**src/rtl/mc_control_fsm.sv**
```systemverilog
// rtl/mc_control_fsm.sv - multi-cycle MIPS control FSM with memory-wait timeout
// Optional performance counters are enabled by defining MC_CONTROL_PERF_EN.
module mc_control_fsm #(
  parameter int OPW         = 6,
  parameter int ALUOP_W     = 2,
  parameter int CNT_W       = 8,
  parameter int MEM_TIMEOUT = 200
) (
  input  logic               clk,
  input  logic               reset,
  input  logic [OPW-1:0]     opcode,
  input  logic               mem_ready,
  output logic               pc_write,
  output logic               pc_write_cond,
  output logic               pc_write_ne,
  output logic               iord,
  output logic               mem_read,
  output logic               mem_write,
  output logic               ir_write,
  output logic               reg_dst,
  output logic               mem_to_reg,
  output logic               reg_write,
  output logic               alu_src_a,
  output logic [1:0]         alu_src_b,
  output logic [ALUOP_W-1:0] alu_op,
  output logic [1:0]         pc_src,
  output logic [3:0]         state,
`ifdef MC_CONTROL_PERF_EN
  output logic [31:0]        cycle_count,
  output logic [31:0]        instr_count,
`endif
  output logic               illegal_op,
  output logic               mem_timeout
);

  localparam logic [3:0] S_FETCH  = 4'd0;
  localparam logic [3:0] S_DECODE = 4'd1;
  localparam logic [3:0] S_MEMADR = 4'd2;
  localparam logic [3:0] S_MEMRD  = 4'd3;
  localparam logic [3:0] S_MEMWB  = 4'd4;
  localparam logic [3:0] S_MEMWR  = 4'd5;
  localparam logic [3:0] S_EXEC   = 4'd6;
  localparam logic [3:0] S_ALUWB  = 4'd7;
  localparam logic [3:0] S_BRANCH = 4'd8;
  localparam logic [3:0] S_ADDIEX = 4'd9;
  localparam logic [3:0] S_ADDIWB = 4'd10;
  localparam logic [3:0] S_JUMP   = 4'd11;

  localparam logic [OPW-1:0] OP_RTYPE = OPW'(6'b000000);
  localparam logic [OPW-1:0] OP_LW    = OPW'(6'b100011);
  localparam logic [OPW-1:0] OP_SW    = OPW'(6'b101011);
  localparam logic [OPW-1:0] OP_BEQ   = OPW'(6'b000100);
  localparam logic [OPW-1:0] OP_BNE   = OPW'(6'b000101);
  localparam logic [OPW-1:0] OP_ADDI  = OPW'(6'b001000);
  localparam logic [OPW-1:0] OP_J     = OPW'(6'b000010);

  localparam logic [CNT_W-1:0] TIMEOUT_VAL = CNT_W'(MEM_TIMEOUT);

  logic [3:0]       next_state;
  logic [CNT_W-1:0] wait_cnt;
  logic             in_wait;
  logic             timeout_hit;
  logic             illegal_dec;
  logic [1:0]       aop;

  assign in_wait     = (state == S_FETCH) || (state == S_MEMRD) || (state == S_MEMWR);
  // A ready memory in the deadline cycle completes normally instead of aborting.
  assign timeout_hit = (MEM_TIMEOUT != 0) && in_wait && !mem_ready && (wait_cnt == TIMEOUT_VAL);

  always_ff @(posedge clk) begin
    if (reset) begin
      state    <= S_FETCH;
      wait_cnt <= '0;
    end else begin
      state <= next_state;
      if ((next_state != state) || timeout_hit)
        wait_cnt <= '0;
      else if (in_wait && !mem_ready && (wait_cnt != {CNT_W{1'b1}}))
        wait_cnt <= wait_cnt + 1'b1;
    end
  end

  always_comb begin
    next_state  = S_FETCH;
    illegal_dec = 1'b0;
    case (state)
      S_FETCH:  next_state = mem_ready ? S_DECODE : S_FETCH;
      S_DECODE: begin
        case (opcode)
          OP_RTYPE:      next_state = S_EXEC;
          OP_LW, OP_SW:  next_state = S_MEMADR;
          OP_BEQ, OP_BNE: next_state = S_BRANCH;
          OP_ADDI:       next_state = S_ADDIEX;
          OP_J:          next_state = S_JUMP;
          default: begin
            next_state  = S_FETCH;
            illegal_dec = 1'b1;
          end
        endcase
      end
      S_MEMADR: next_state = (opcode == OP_SW) ? S_MEMWR : S_MEMRD;
      S_MEMRD:  next_state = mem_ready ? S_MEMWB : S_MEMRD;
      S_MEMWB:  next_state = S_FETCH;
      S_MEMWR:  next_state = mem_ready ? S_FETCH : S_MEMWR;
      S_EXEC:   next_state = S_ALUWB;
      S_ALUWB:  next_state = S_FETCH;
      S_BRANCH: next_state = S_FETCH;
      S_ADDIEX: next_state = S_ADDIWB;
      S_ADDIWB: next_state = S_FETCH;
      S_JUMP:   next_state = S_FETCH;
      default:  next_state = S_FETCH;
    endcase
    if (timeout_hit)
      next_state = S_FETCH;
  end

  always_comb begin
    pc_write      = 1'b0;
    pc_write_cond = 1'b0;
    pc_write_ne   = 1'b0;
    iord          = 1'b0;
    mem_read      = 1'b0;
    mem_write     = 1'b0;
    ir_write      = 1'b0;
    reg_dst       = 1'b0;
    mem_to_reg    = 1'b0;
    reg_write     = 1'b0;
    alu_src_a     = 1'b0;
    alu_src_b     = 2'b00;
    aop           = 2'b00;
    pc_src        = 2'b00;
    illegal_op    = 1'b0;
    mem_timeout   = 1'b0;
    case (state)
      S_FETCH: begin
        mem_read  = 1'b1;
        alu_src_b = 2'b01;
        ir_write  = mem_ready;
        pc_write  = mem_ready;
      end
      S_DECODE: begin
        alu_src_b  = 2'b11;
        illegal_op = illegal_dec;
      end
      S_MEMADR: begin
        alu_src_a = 1'b1;
        alu_src_b = 2'b10;
      end
      S_MEMRD: begin
        mem_read = 1'b1;
        iord     = 1'b1;
      end
      S_MEMWB: begin
        mem_to_reg = 1'b1;
        reg_write  = 1'b1;
      end
      S_MEMWR: begin
        mem_write = 1'b1;
        iord      = 1'b1;
      end
      S_EXEC: begin
        alu_src_a = 1'b1;
        aop       = 2'b10;
      end
      S_ALUWB: begin
        reg_dst   = 1'b1;
        reg_write = 1'b1;
      end
      S_BRANCH: begin
        alu_src_a     = 1'b1;
        aop           = 2'b01;
        pc_src        = 2'b01;
        pc_write_cond = (opcode == OP_BEQ);
        pc_write_ne   = (opcode == OP_BNE);
      end
      S_ADDIEX: begin
        alu_src_a = 1'b1;
        alu_src_b = 2'b10;
        aop       = 2'b11;
      end
      S_ADDIWB: reg_write = 1'b1;
      S_JUMP: begin
        pc_src   = 2'b10;
        pc_write = 1'b1;
      end
      default: ;
    endcase
    mem_timeout = timeout_hit;
    alu_op      = ALUOP_W'(aop);
    // Reset abandons the instruction: no strobe may escape while it is held.
    if (reset) begin
      pc_write      = 1'b0;
      pc_write_cond = 1'b0;
      pc_write_ne   = 1'b0;
      iord          = 1'b0;
      mem_read      = 1'b0;
      mem_write     = 1'b0;
      ir_write      = 1'b0;
      reg_dst       = 1'b0;
      mem_to_reg    = 1'b0;
      reg_write     = 1'b0;
      alu_src_a     = 1'b0;
      alu_src_b     = 2'b00;
      alu_op        = '0;
      pc_src        = 2'b00;
      illegal_op    = 1'b0;
      mem_timeout   = 1'b0;
    end
  end

`ifdef MC_CONTROL_PERF_EN
  always_ff @(posedge clk) begin
    if (reset) begin
      cycle_count <= '0;
      instr_count <= '0;
    end else begin
      cycle_count <= cycle_count + 32'd1;
      if ((next_state == S_FETCH) && (state != S_FETCH) && !illegal_dec && !timeout_hit)
        instr_count <= instr_count + 32'd1;
    end
  end
`endif

endmodule

```
**config.mk**
```make
export PLATFORM = ihp-sg13g2
export DESIGN_NAME = mc_control_fsm
export DESIGN_NICKNAME = d
export VERILOG_FILES = /design/src/rtl/mc_control_fsm.sv
export SDC_FILE = /design/constraint.sdc
export NUM_CORES = 1
export LEC_CHECK = 0
export BUFFER_PORTS_ARGS = -buffer_cell sg13g2_buf_2
export CORE_MARGIN = 22
export CORE_UTILIZATION = 41
export CTS_CLUSTER_DIAMETER = 150
export DETAILED_ROUTE_END_ITERATION = 10
export PLACE_DENSITY_LB_ADDON = 0.12
export SYNTH_ARGS = -nofsm -noshare
export SYNTH_HDL_FRONTEND = slang
export SYNTH_SLANG_ARGS = --single-unit
```
**constraint.sdc**
```tcl
create_clock -name clk -period 2.3 [get_ports clk]
set_input_delay 0.46 -clock clk [delete_from_list [all_inputs] [get_ports clk]]
set_output_delay 0.46 -clock clk [all_outputs]
set_load 0.005 [all_outputs]
```
; Yosys cells after proc, flatten, opt, wreduce, memory -nomap -nowiden
; Cells that the tools add are included.
[word_totals]
reg_bits = 12
wordCells = 80
inputBits = 9
[op_classes]
n_eq_ne = 20
reduce_logical = 18
add_sub_neg = 1
n_mux = 39
[op_table]
columns = op, n
row1 = case mux 4 bit (7 select lines), 1
row2 = two-way mux 1 bit, 26
row3 = case mux 4 bit (5 select lines), 1
row4 = "== test 4 x 3 -> 1 bit, second input constant", 4
row5 = "== test 4 bit, second input constant", 4
row6 = "== test 6 x 3 -> 1 bit, second input constant", 2
row7 = "== test 6 bit, second input constant", 2
row8 = case mux 2 bit (3 select lines), 2
row9 = OR reduction 2 bit, 6
row10 = two-way mux 3 bit, 3
row11 = "adder 8 x 1 -> 8 bit, second input constant", 1
row12 = "== test 4 x 2 -> 1 bit, second input constant", 2
row13 = "== test 8 bit, second input constant", 1
row14 = "!= test 8 bit, second input constant", 1
row15 = OR reduction 7 bit, 1
row16 = "== test 6 x 2 -> 1 bit, second input constant", 1
row17 = "== test 6 x 4 -> 1 bit, second input constant", 1
row18 = zero test 6 bit, 1
row19 = two-way mux 2 bit, 3
row20 = "== test 4 x 1 -> 1 bit, second input constant", 1
row21 = zero test 4 bit, 1
row22 = two-way mux 4 bit, 1
row23 = != test 4 bit, 1
row24 = case mux 2 bit (2 select lines), 1
row25 = 6 further kinds, 10

; Depth between registers and ports, before layout
; Gate-level depths: netlist (run 1).
[depth]
word_depth = 9
ltp_mapped = 6

; Worst setup path after synthesis (run 1)
; Ideal clock, no wire load.
[synth_timing]
path_kind = input -> output
startpoint = input port opcode[0]
endpoint = output port illegal_op
slack_ps = 921
t_required_ps = 1840
arrival_time_ps = 919
path_stages = 4
path_cell_list = nor4_1 > nand2_1 > nand3_1 > nor3_1
[synth_between]
elab_chain_len = 5
elab_cells_between_ends = 11
classes_between = 6 x eq/ne / 3 x mux / 2 x reduce/logical
[synth_lines]
columns = item, line_no
row1 = "start, declared", 11  ; input logic [OPW-1:0] opcode,
row2 = "== test 6 bit, or another cell as far along", 89  ; case (opcode)
row3 = OR reduction 7 bit (no line) *, --
row4 = two-way mux 1 bit *, 89
row5 = two-way mux 1 bit *, 134  ; case (state)
row6 = two-way mux 1 bit *, 191  ; if (reset) begin
row7 = "end, declared", 32  ; output logic illegal_op,
; Mark *: on every way between the ends. The rest lies on a longest branch, timed or not.

; Worst setup path after layout (run 1)
[layout_timing]
startpoint = register state[0]
endpoint = output port illegal_op
[layout_between]
elab_chain_len = 3
[layout_lines]
columns = item, line_no
row1 = "start, declared", 27  ; output logic [3:0] state,
row2 = "start signal, assigned", 75  ; state <= next_state;
row3 = == test 4 x 1 -> 1 bit, "86, 134"
row4 = two-way mux 1 bit, 134
row5 = two-way mux 1 bit, 191
; Every way passes these cells.

==> run_results.csv, run 1 <==
group,metric,value,unit
drt,ant_nets,0,
setup_path,critical_path.max_fanout,7,
clock_network,clock_latency,0.16,ns
sta,finalCritPeriodShare,76.3,%
sta,drv_fanout,0,
setup_path,cp-end-kind,"output port",
final_layout,final_layout_size_suffix_gt1_share,18.9,%
drt,viasPerCell,5.62,
sta,clock_skew,0.000205,ns
setup_path,cp_common_cell,"buf_1",
sta,grt_setup_unrepaired,"no",
grt,grt_pass1_vias,1135,
floorplan,n_tap_cell,0,
power_and_ir_drop,powerDensity,179,mW/mm^2
setup_path,critPathBufInv,3,
power_and_ir_drop,ir_drop,0.997,mV
sta,worstMarginPinSlew,0.335,ns
floorplan,initial_core_util,43.5,%
sta,finalSetupViolCount,0,
clock_network,cts-resized-gates,0,
power_and_ir_drop,leakage,133,nW
placement,gp_congestion,0.506,
drt,drt_iter0_markers,31,
synth,syn_area,0.00188,mm^2
drt,route.detailed.drc,0,
placement,place.detailed.hpwl,3570,um
setup_path,worstSetupStartpointType,"register",
drt,firstDrtPassIters,4,
sta,timing.slew.headroom,86.6,%
clock_network,holdBufCountCts,0,
sta,finalCriticalPeriod,1.75,ns
floorplan,core_area,0.00432,mm^2
grt,overflow,0,
power_and_ir_drop,power,0.000407,W
grt,antenna_found_initial,0,
setup_path,worstPathCellList,"buf_1 -> buf_1 -> nor2b_1 -> nand3_1 -> nor3_1 -> buf_2",
clock_network,cts.sinks,12,
synth,yosysSeqAreaShare,31.3,%
setup_path,cp_slowest_stage_delay,0.24,ns
floorplan,die_area,0.0125,mm^2
run,maxCapViolCount,0,
sta,fin_ws,0.545,ns
min_path,hold_class,"register to register",
floorplan,die_h,112,um
setup_path,cp.arrival,1.29,ns
grt,grt_pass1_wl,6620,um
setup_path,path_delay_family,"simple AND/OR/NAND/NOR gates",
synth,ys_warn_count,1,
clock_network,cts_tree,"built",
final_layout,antennaDiodeCount,0,
final_layout,area_growth,20.8,%
grt,track_usage,4.64,%
synth,synth_flop_cell,"dfrbpq_1",
sta,maxSlewViolCount,0,
placement,place_ws,0.660,ns
clock_network,cts_buffer_depth,2,
synth,syn_inst,148,
floorplan,io_pins,32,
sta,hold_ws,0.316,ns
floorplan,rows,17,
setup_path,cpMaxStageDelayCell,"dfrbpq_1",
clock_network,numCtsBuffers,3,
drt,wl_per_cell,21.4,um
setup_path,cp.required,1.84,ns
sta,fmax,0.570,GHz
drt,finalWirelength,4200,um
clock_network,clk_pin_slew,0.06,ns
clock_network,postCtsSetupRepairBufs,0,
setup_path,crit_type,"register to output port",
placement,portBuffers,31,
synth,syn_avg_cell_area,12.7,um^2
drt,vias,1101,
clock_network,htree_levels,1,
sta,final.setup.tns,0,ns
sta,timing.final.hold_violations,0,
final_layout,fin_nets,207,
status,status,"finished clean",
clock_network,cts-root-buf,"buf_2",
synth,synth_cell_types,30,
floorplan,die_x,112,um
synth,synth_seq_cells,12,
grt,grt_max_degree,9,
## state kept, by name (all words and copies together) (netlist names)
name / count
state: 4
wait_cnt: 8
## worst register-to-register path: stages (launching register included)
cell      delay, ns
dfrbpq_1       0.29
xor2_1         0.20
a21oi_2        0.10
buf_1          0.15
nand2b_2       0.16
nor3_2         0.20
and3_1         0.16
## cell usage after synthesis (4+ instances only)
cell      instances  area, um^2
a21oi_1           8        72.6
and2_1            5        45.4
buf_1             4        29.0
dfrbpq_1         12         588
inv_1             6        32.7
nand2_1          13        94.3
nand2b_1          4        36.3
nand3_1           8        72.6
nor2_1           20         145
nor2b_1           5        45.4
nor3_1           17         154
nor4_1            8        87.1
o21ai_1           7        63.5
or2_1             5        45.4
## cell usage in the layout (no fill, tap or decap)
cell type,instances
a221oi_1,1
nand3_1,8
nand3b_1,2
mux2_1,3
nor3_2,1
xnor2_1,1
buf_1,9
nor2b_1,5
nand2_1,13
or4_1,1
o21ai_1,7
nor2_1,20
a21o_1,3
xor2_1,3
a21oi_1,8
and3_1,3
buf_2,34
and4_1,2
nor4_1,8
or2_1,5
inv_1,6
a21oi_2,1
nor3_1,17
and2_1,5
nand2b_2,1
nand2b_1,4
tiehi,12
a22oi_1,1
dfrbpq_1,12
## final cells by class
| type | instances | area [um^2] |
|---|---|---|
| timing repair buffer | 40 | 347 |
| clock buffer | 3 | 27.2 |
| fill | 277 | 2050 |
| multi-input combinational | 123 | 1190 |
| sequential | 12 | 588 |
| tie | 12 | 87.1 |
| inverter | 6 | 32.7 |
## final timing paths
path	startpoint	to	slack, ns	depth (start not counted)
min	wait_cnt[7]$_SDFFE_PP0P_	wait_cnt[7]$_SDFFE_PP0P_	0.32	2
max	state[0]$_SDFF_PP0_	illegal_op	0.55	6
min reg2reg	wait_cnt[7]$_SDFFE_PP0P_	wait_cnt[7]$_SDFFE_PP0P_	0.32	2
max reg2reg	state[1]$_SDFF_PP0_	wait_cnt[6]$_SDFFE_PP0P_	0.94	6
## stage by stage
stage | instance area (um^2) | utilization [%] | cells
after CTS | 2270 | 52.6 | 196
final | 2270 | 52.6 | 196
after floorplan | 1960 | - | 159
after detailed placement | 2240 | 52.0 | 193
after global placement | 2240 | 52.0 | 193
after global routing | 2270 | 52.6 | 196
## where the power goes
group	total (W)	internal [W]	switching (W)
Combinational	0.0000554	0.0000235	0.0000319
Sequential	0.000286	0.000283	0.00000250
Clock	0.0000661	0.0000261	0.0000399
## per-layer routing
metal,global-route usage [%],up-vias,wire [um]
Metal3,8.02,16,1960
Metal1,-,609,-
Metal4,0,0,56
Metal5,0,-,0
Metal2,10.9,476,2180
## logic make-up after synthesis
family	after synthesis	share of synthesized area, %
other	1	0.386
flip-flops	12	31.3
multiplexers	3	2.90
buffers and inverters	12	5.02
XOR/XNOR	4	3.09
AND/OR/NAND/NOR	95	45.9
AO/OA/AOI/OAI	21	11.4
Note: power is estimated with default switching activity, not from simulation.
==> inputs of run 2 (changes only) <==
==> constraint.sdc (replaced) <==
create_clock -name clk -period 1.8 [get_ports clk]
set_input_delay 0.36 -clock clk [delete_from_list [all_inputs] [get_ports clk]]
set_output_delay 0.36 -clock clk [all_outputs]
set_load 0.005 [all_outputs]
==> run_results.csv, run 2 (synthesized netlist as in run 1, its figures left out) <==
group,metric,value,unit
drt,viasPerCell,5.75,
grt,grt_max_degree,9,
power_and_ir_drop,swShare,19.1,%
setup_path,cp.required,1.44,ns
final_layout,utilization,52.8,%
grt,antenna_found_initial,0,
setup_path,cp-end-kind,"output port",
placement,placed_cell_area,0.00225,mm^2
sta,worstMarginPinSlew,0.328,ns
power_and_ir_drop,clkPwrFrac,17.1,%
sta,fmax,0.626,GHz
run,maxCapViolCount,0,
drt,firstDrtPassIters,5,
final_layout,final_layout_size_suffix_gt1_share,19.3,%
setup_path,reg2reg_depth,6,
final_layout,regMostFlops,"wait_cnt",
final_layout,postLayoutCellArea,0.00228,mm^2
clock_network,htree_levels,1,
min_path,hold_class,"register to register",
clock_network,cts_tree,"built",
placement,portBuffers,31,
final_layout,antennaDiodeCount,0,
power_and_ir_drop,ir_drop,1.48,mV
drt,drt_iter0_markers,50,
setup_path,critical_path.max_fanout,6,
drt,finalWirelength,4250,um
clock_network,cts_buffer_depth,2,
setup_path,cp.arrival,1.24,ns
grt,grt_pass1_wl,6890,um
floorplan,initial_core_util,43.5,%
final_layout,largest_register_ffs,8,
floorplan,n_tap_cell,0,
clock_network,postCtsSetupRepairBufs,0,
placement,gp_congestion,0.505,
floorplan,io_pins,32,
final_layout,area_growth,21.3,%
clock_network,numCtsBuffers,3,
sta,final.setup.tns,0,ns
final_layout,mostFrequentLayoutCells,"buf_2 (35), nor2_1 (20), nor3_1 (17)",
setup_path,crit_type,"register to output port",
final_layout,reg_top3,"wait_cnt (8), state (4)",
power_and_ir_drop,switchingPower,0.000101,W
clock_network,cts-root-buf,"buf_2",
setup_path,worstSetupStartpointType,"register",
setup_path,r2r-end,"wait_cnt[6]$_SDFFE_PP0P_",
power_and_ir_drop,p_int,0.000425,W
power_and_ir_drop,leakage,132,nW
sta,finalSetupViolCount,0,
drt,wl_per_cell,21.6,um
final_layout,multi_input_area,0.00119,mm^2
sta,maxSlewViolCount,0,
power_and_ir_drop,combPwrFrac,13.6,%
sta,timing.slew.headroom,86.9,%
floorplan,die_x,112,um
status,status,"finished clean",
min_path,whs_endpoint,"wait_cnt[7]$_SDFFE_PP0P_",
sta,finalCritPeriodShare,88.8,%
sta,drv_fanout,0,
drt,ant_nets,0,
grt,grt_pass1_vias,1178,
clock_network,clk_pin_slew,0.07,ns
drt,route.detailed.drc,0,
sta,grt_setup_unrepaired,"no",
power_and_ir_drop,powerDensity,231,mW/mm^2
final_layout,layout_commonest_cell,"buf_2",
grt,track_usage,4.92,%
grt,overflow,0,
min_path,hold_depth,2,
final_layout,fillers,275,
setup_path,r2r_start,"state[1]$_SDFF_PP0_",
final_layout,seqCellArea,588,um^2
final_layout,finalNonFillerCells,197,
min_path,hold_start,"wait_cnt[7]$_SDFFE_PP0P_",
setup_path,reg2reg_slack,0.47,ns
placement,place.detailed.hpwl,3540,um
floorplan,core_area,0.00432,mm^2
floorplan,die_area,0.0125,mm^2
clock_network,holdBufCountCts,0,
clock_network,cts-resized-gates,0,
sta,timing.final.hold_violations,0,
clock_network,clock_latency,0.17,ns
final_layout,fin_nets,208,
floorplan,die_h,112,um
power_and_ir_drop,power_frac_seq,69.2,%
sta,finalCriticalPeriod,1.60,ns
floorplan,rows,17,
sta,clock_skew,0.00308,ns
drt,vias,1132,
placement,dpl.cell_count,194,
clock_network,cts.sinks,12,
[run 2: cell type report]
cell class,instances,area share (%)
timing repair buffer,41,15.6
inverter,6,1.43
multi-input combinational,123,52.2
sequential,12,25.8
clock buffer,3,1.19
tie,12,3.82
[run 2: power by group through the flow]
stage / logic, W / clock network [W] / registers, W
after CTS: 0.0000720 / 0.0000938 / 0.000364
final: 0.0000717 / 0.0000901 / 0.000364
after detailed placement: 0.0000717 / 0 / 0.000372
after global placement: 0.0000709 / 0 / 0.000371
after floorplan: 0.0000433 / 0 / 0.000371
after global routing: 0.0000811 / 0.000105 / 0.000363
[run 2: how the worst max path moves through the flow]
stage / start / end / slack [ns] / cells after the start
after CTS: state[0]$_SDFF_PP0_ / illegal_op / 0.19 / 6
after detailed placement: opcode[0] / illegal_op / 0.36 / 6
final: state[0]$_SDFF_PP0_ / illegal_op / 0.20 / 6
after floorplan: state[2]$_SDFF_PP0_ / pc_write_cond / 0.58 / 6
after global routing: state[2]$_SDFF_PP0_ / pc_write_cond / 0.06 / 6
after global placement: state[2]$_SDFF_PP0_ / pc_write_cond / 0.42 / 6
[run 2: layer usage]
metal	track usage, %	routed length (um)
Metal5	0	0
Metal4	0	91
Metal3	8.20	1970
Metal2	11.9	2190
[run 2: critical path: stages (launching register included)]
cell	delay, ns
dfrbpq_1	0.24
buf_1	0.17
buf_1	0.13
nor2b_1	0.21
nand3_1	0.11
nor3_1	0.10
buf_2	0.10
[run 2: stage by stage]
stage | total power, W | setup WS [ns] | hold slack (ns)
final | 0.000526 | 0.202 | 0.320
after global routing | 0.000549 | 0.0556 | 0.360
after CTS | 0.000529 | 0.192 | 0.324
after detailed placement | 0.000443 | 0.360 | 0.305
after global placement | 0.000442 | 0.424 | 0.297
after floorplan | 0.000414 | 0.576 | 0.280
==> inputs of run 3 (changes only) <==
--- a/config.mk
+++ b/config.mk
@@ -11,6 +11,7 @@
 export CTS_CLUSTER_DIAMETER = 150
 export DETAILED_ROUTE_END_ITERATION = 10
 export PLACE_DENSITY_LB_ADDON = 0.12
+export RECOVER_POWER = 100
 export SYNTH_ARGS = -nofsm -noshare
 export SYNTH_HDL_FRONTEND = slang
 export SYNTH_SLANG_ARGS = --single-unit
==> run_results.csv, run 3 (synthesized netlist as in run 1, its figures left out) <==
group,metric,value,unit
clock_network,cts_buffer_depth,2,
setup_path,cp_slowest_stage_delay,0.23,ns
clock_network,holdBufCountCts,0,
sta,hold_ws,0.319,ns
final_layout,postLayoutCellArea,0.00223,mm^2
setup_path,critical_path.max_fanout,6,
clock_network,htree_levels,1,
placement,placed_cell_area,0.00225,mm^2
status,status,"finished clean",
drt,ant_nets,0,
drt,drt_iter0_markers,36,
setup_path,cp.required,1.44,ns
floorplan,io_pins,32,
floorplan,initial_core_util,43.5,%
sta,worstMarginPinSlew,0.360,ns
drt,finalWirelength,4220,um
floorplan,die_h,112,um
run,maxCapViolCount,0,
sta,finalCritPeriodShare,88.0,%
floorplan,die_area,0.0125,mm^2
floorplan,core_area,0.00432,mm^2
setup_path,cp_common_cell,"buf_1",
floorplan,n_tap_cell,0,
setup_path,worstSetupStartpointType,"register",
final_layout,mostFrequentLayoutCells,"buf_1 (27), nor2_1 (20), nor3_1 (18)",
drt,viasPerCell,5.77,
sta,grt_setup_unrepaired,"no",
final_layout,fillers,287,
drt,firstDrtPassIters,4,
final_layout,reg_top3,"wait_cnt (8), state (4)",
sta,timing.final.hold_violations,0,
clock_network,cts-resized-gates,0,
drt,route.detailed.drc,0,
floorplan,rows,17,
final_layout,fin_nets,208,
setup_path,worstPathCellList,"buf_1 -> buf_1 -> nor2b_1 -> nand3_1 -> nor3_1 -> buf_2",
sta,timing.slew.headroom,85.6,%
clock_network,cts.sinks,12,
sta,drv_fanout,0,
clock_network,cts_tree,"built",
setup_path,crit_type,"register to output port",
placement,gp_congestion,0.505,
setup_path,cpMaxStageDelayCell,"dfrbpq_1",
setup_path,cp-end-kind,"output port",
power_and_ir_drop,powerDensity,234,mW/mm^2
placement,portBuffers,31,
final_layout,antennaDiodeCount,0,
sta,maxSlewViolCount,0,
grt,track_usage,4.92,%
clock_network,numCtsBuffers,3,
sta,fmax,0.631,GHz
final_layout,final_layout_size_suffix_gt1_share,8.63,%
clock_network,clock_latency,0.17,ns
final_layout,layout_commonest_cell,"buf_1",
grt,grt_pass1_vias,1178,
clock_network,postCtsSetupRepairBufs,0,
sta,final.setup.tns,0,ns
sta,clock_skew,0.00465,ns
drt,wl_per_cell,21.4,um
clock_network,cts-root-buf,"buf_2",
clock_network,clk_pin_slew,0.07,ns
grt,grt_pass1_wl,6890,um
grt,grt_max_degree,9,
final_layout,largest_register_ffs,8,
setup_path,cp.arrival,1.22,ns
final_layout,area_growth,18.6,%
final_layout,regMostFlops,"wait_cnt",
power_and_ir_drop,leakage,132,nW
min_path,hold_class,"register to register",
placement,place.detailed.hpwl,3540,um
sta,finalCriticalPeriod,1.58,ns
final_layout,utilization,51.6,%
drt,vias,1137,
power_and_ir_drop,ir_drop,1.67,mV
sta,finalSetupViolCount,0,
grt,overflow,0,
grt,antenna_found_initial,0,
power_and_ir_drop,power,0.000521,W
floorplan,die_x,112,um
-- run 3: metrics by stage --
| stage | instances | setup WS, ns |
|---|---|---|
| 2_1_floorplan | 159 | 0.576 |
| 3_3_place_gp | 194 | 0.424 |
| 3_5_place_dp | 194 | 0.360 |
| 4_1_cts | 197 | 0.192 |
| 5_1_grt | 197 | 0.0557 |
| 6_report | 197 | 0.216 |
-- run 3: layer usage --
layer / vias to the layer above / wire length, um / global-route usage, % / part of all wire (%)
Metal1: 611 / - / - / -
Metal2: 506 / 2150 / 11.9 / 51
Metal3: 20 / 1960 / 8.20 / 46
Metal4: 0 / 104 / 0 / 2.5
Metal5: - / 0 / 0 / 0
-- run 3: critical path: cells and delay by family (launching register included) --
| kind | cells | cell delay [ns] |
|---|---|---|
| AND/OR/NAND/NOR | 3 | 0.42 |
| buffers and inverters | 3 | 0.39 |
| flip-flops | 1 | 0.23 |
-- run 3: path summary, 6_finish.rpt --
| kind | startpoint | cells past startpoint | slack, ns | endpoint |
|---|---|---|---|---|
| worst min register to register | wait_cnt[7]$_SDFFE_PP0P_ | 2 | 0.32 | wait_cnt[7]$_SDFFE_PP0P_ |
| worst max register to register | state[2]$_SDFF_PP0_ | 6 | 0.34 | wait_cnt[6]$_SDFFE_PP0P_ |
| worst max-delay path | state[0]$_SDFF_PP0_ | 6 | 0.22 | illegal_op |
| worst min-delay path | wait_cnt[7]$_SDFFE_PP0P_ | 2 | 0.32 | wait_cnt[7]$_SDFFE_PP0P_ |
-- run 3: power breakdown --
group | switching [W] | internal, W
Clock | 0.0000556 | 0.0000335
Combinational | 0.0000404 | 0.0000274
Sequential | 0.00000274 | 0.000361
-- run 3: area by class of cell --
class	instances	area (um^2)	area share, %
multi-input combinational	123	1170	52.6
sequential	12	588	26.4
timing repair buffer	41	323	14.5
tie	12	87.1	3.91
inverter	6	32.7	1.46
clock buffer	3	27.2	1.22
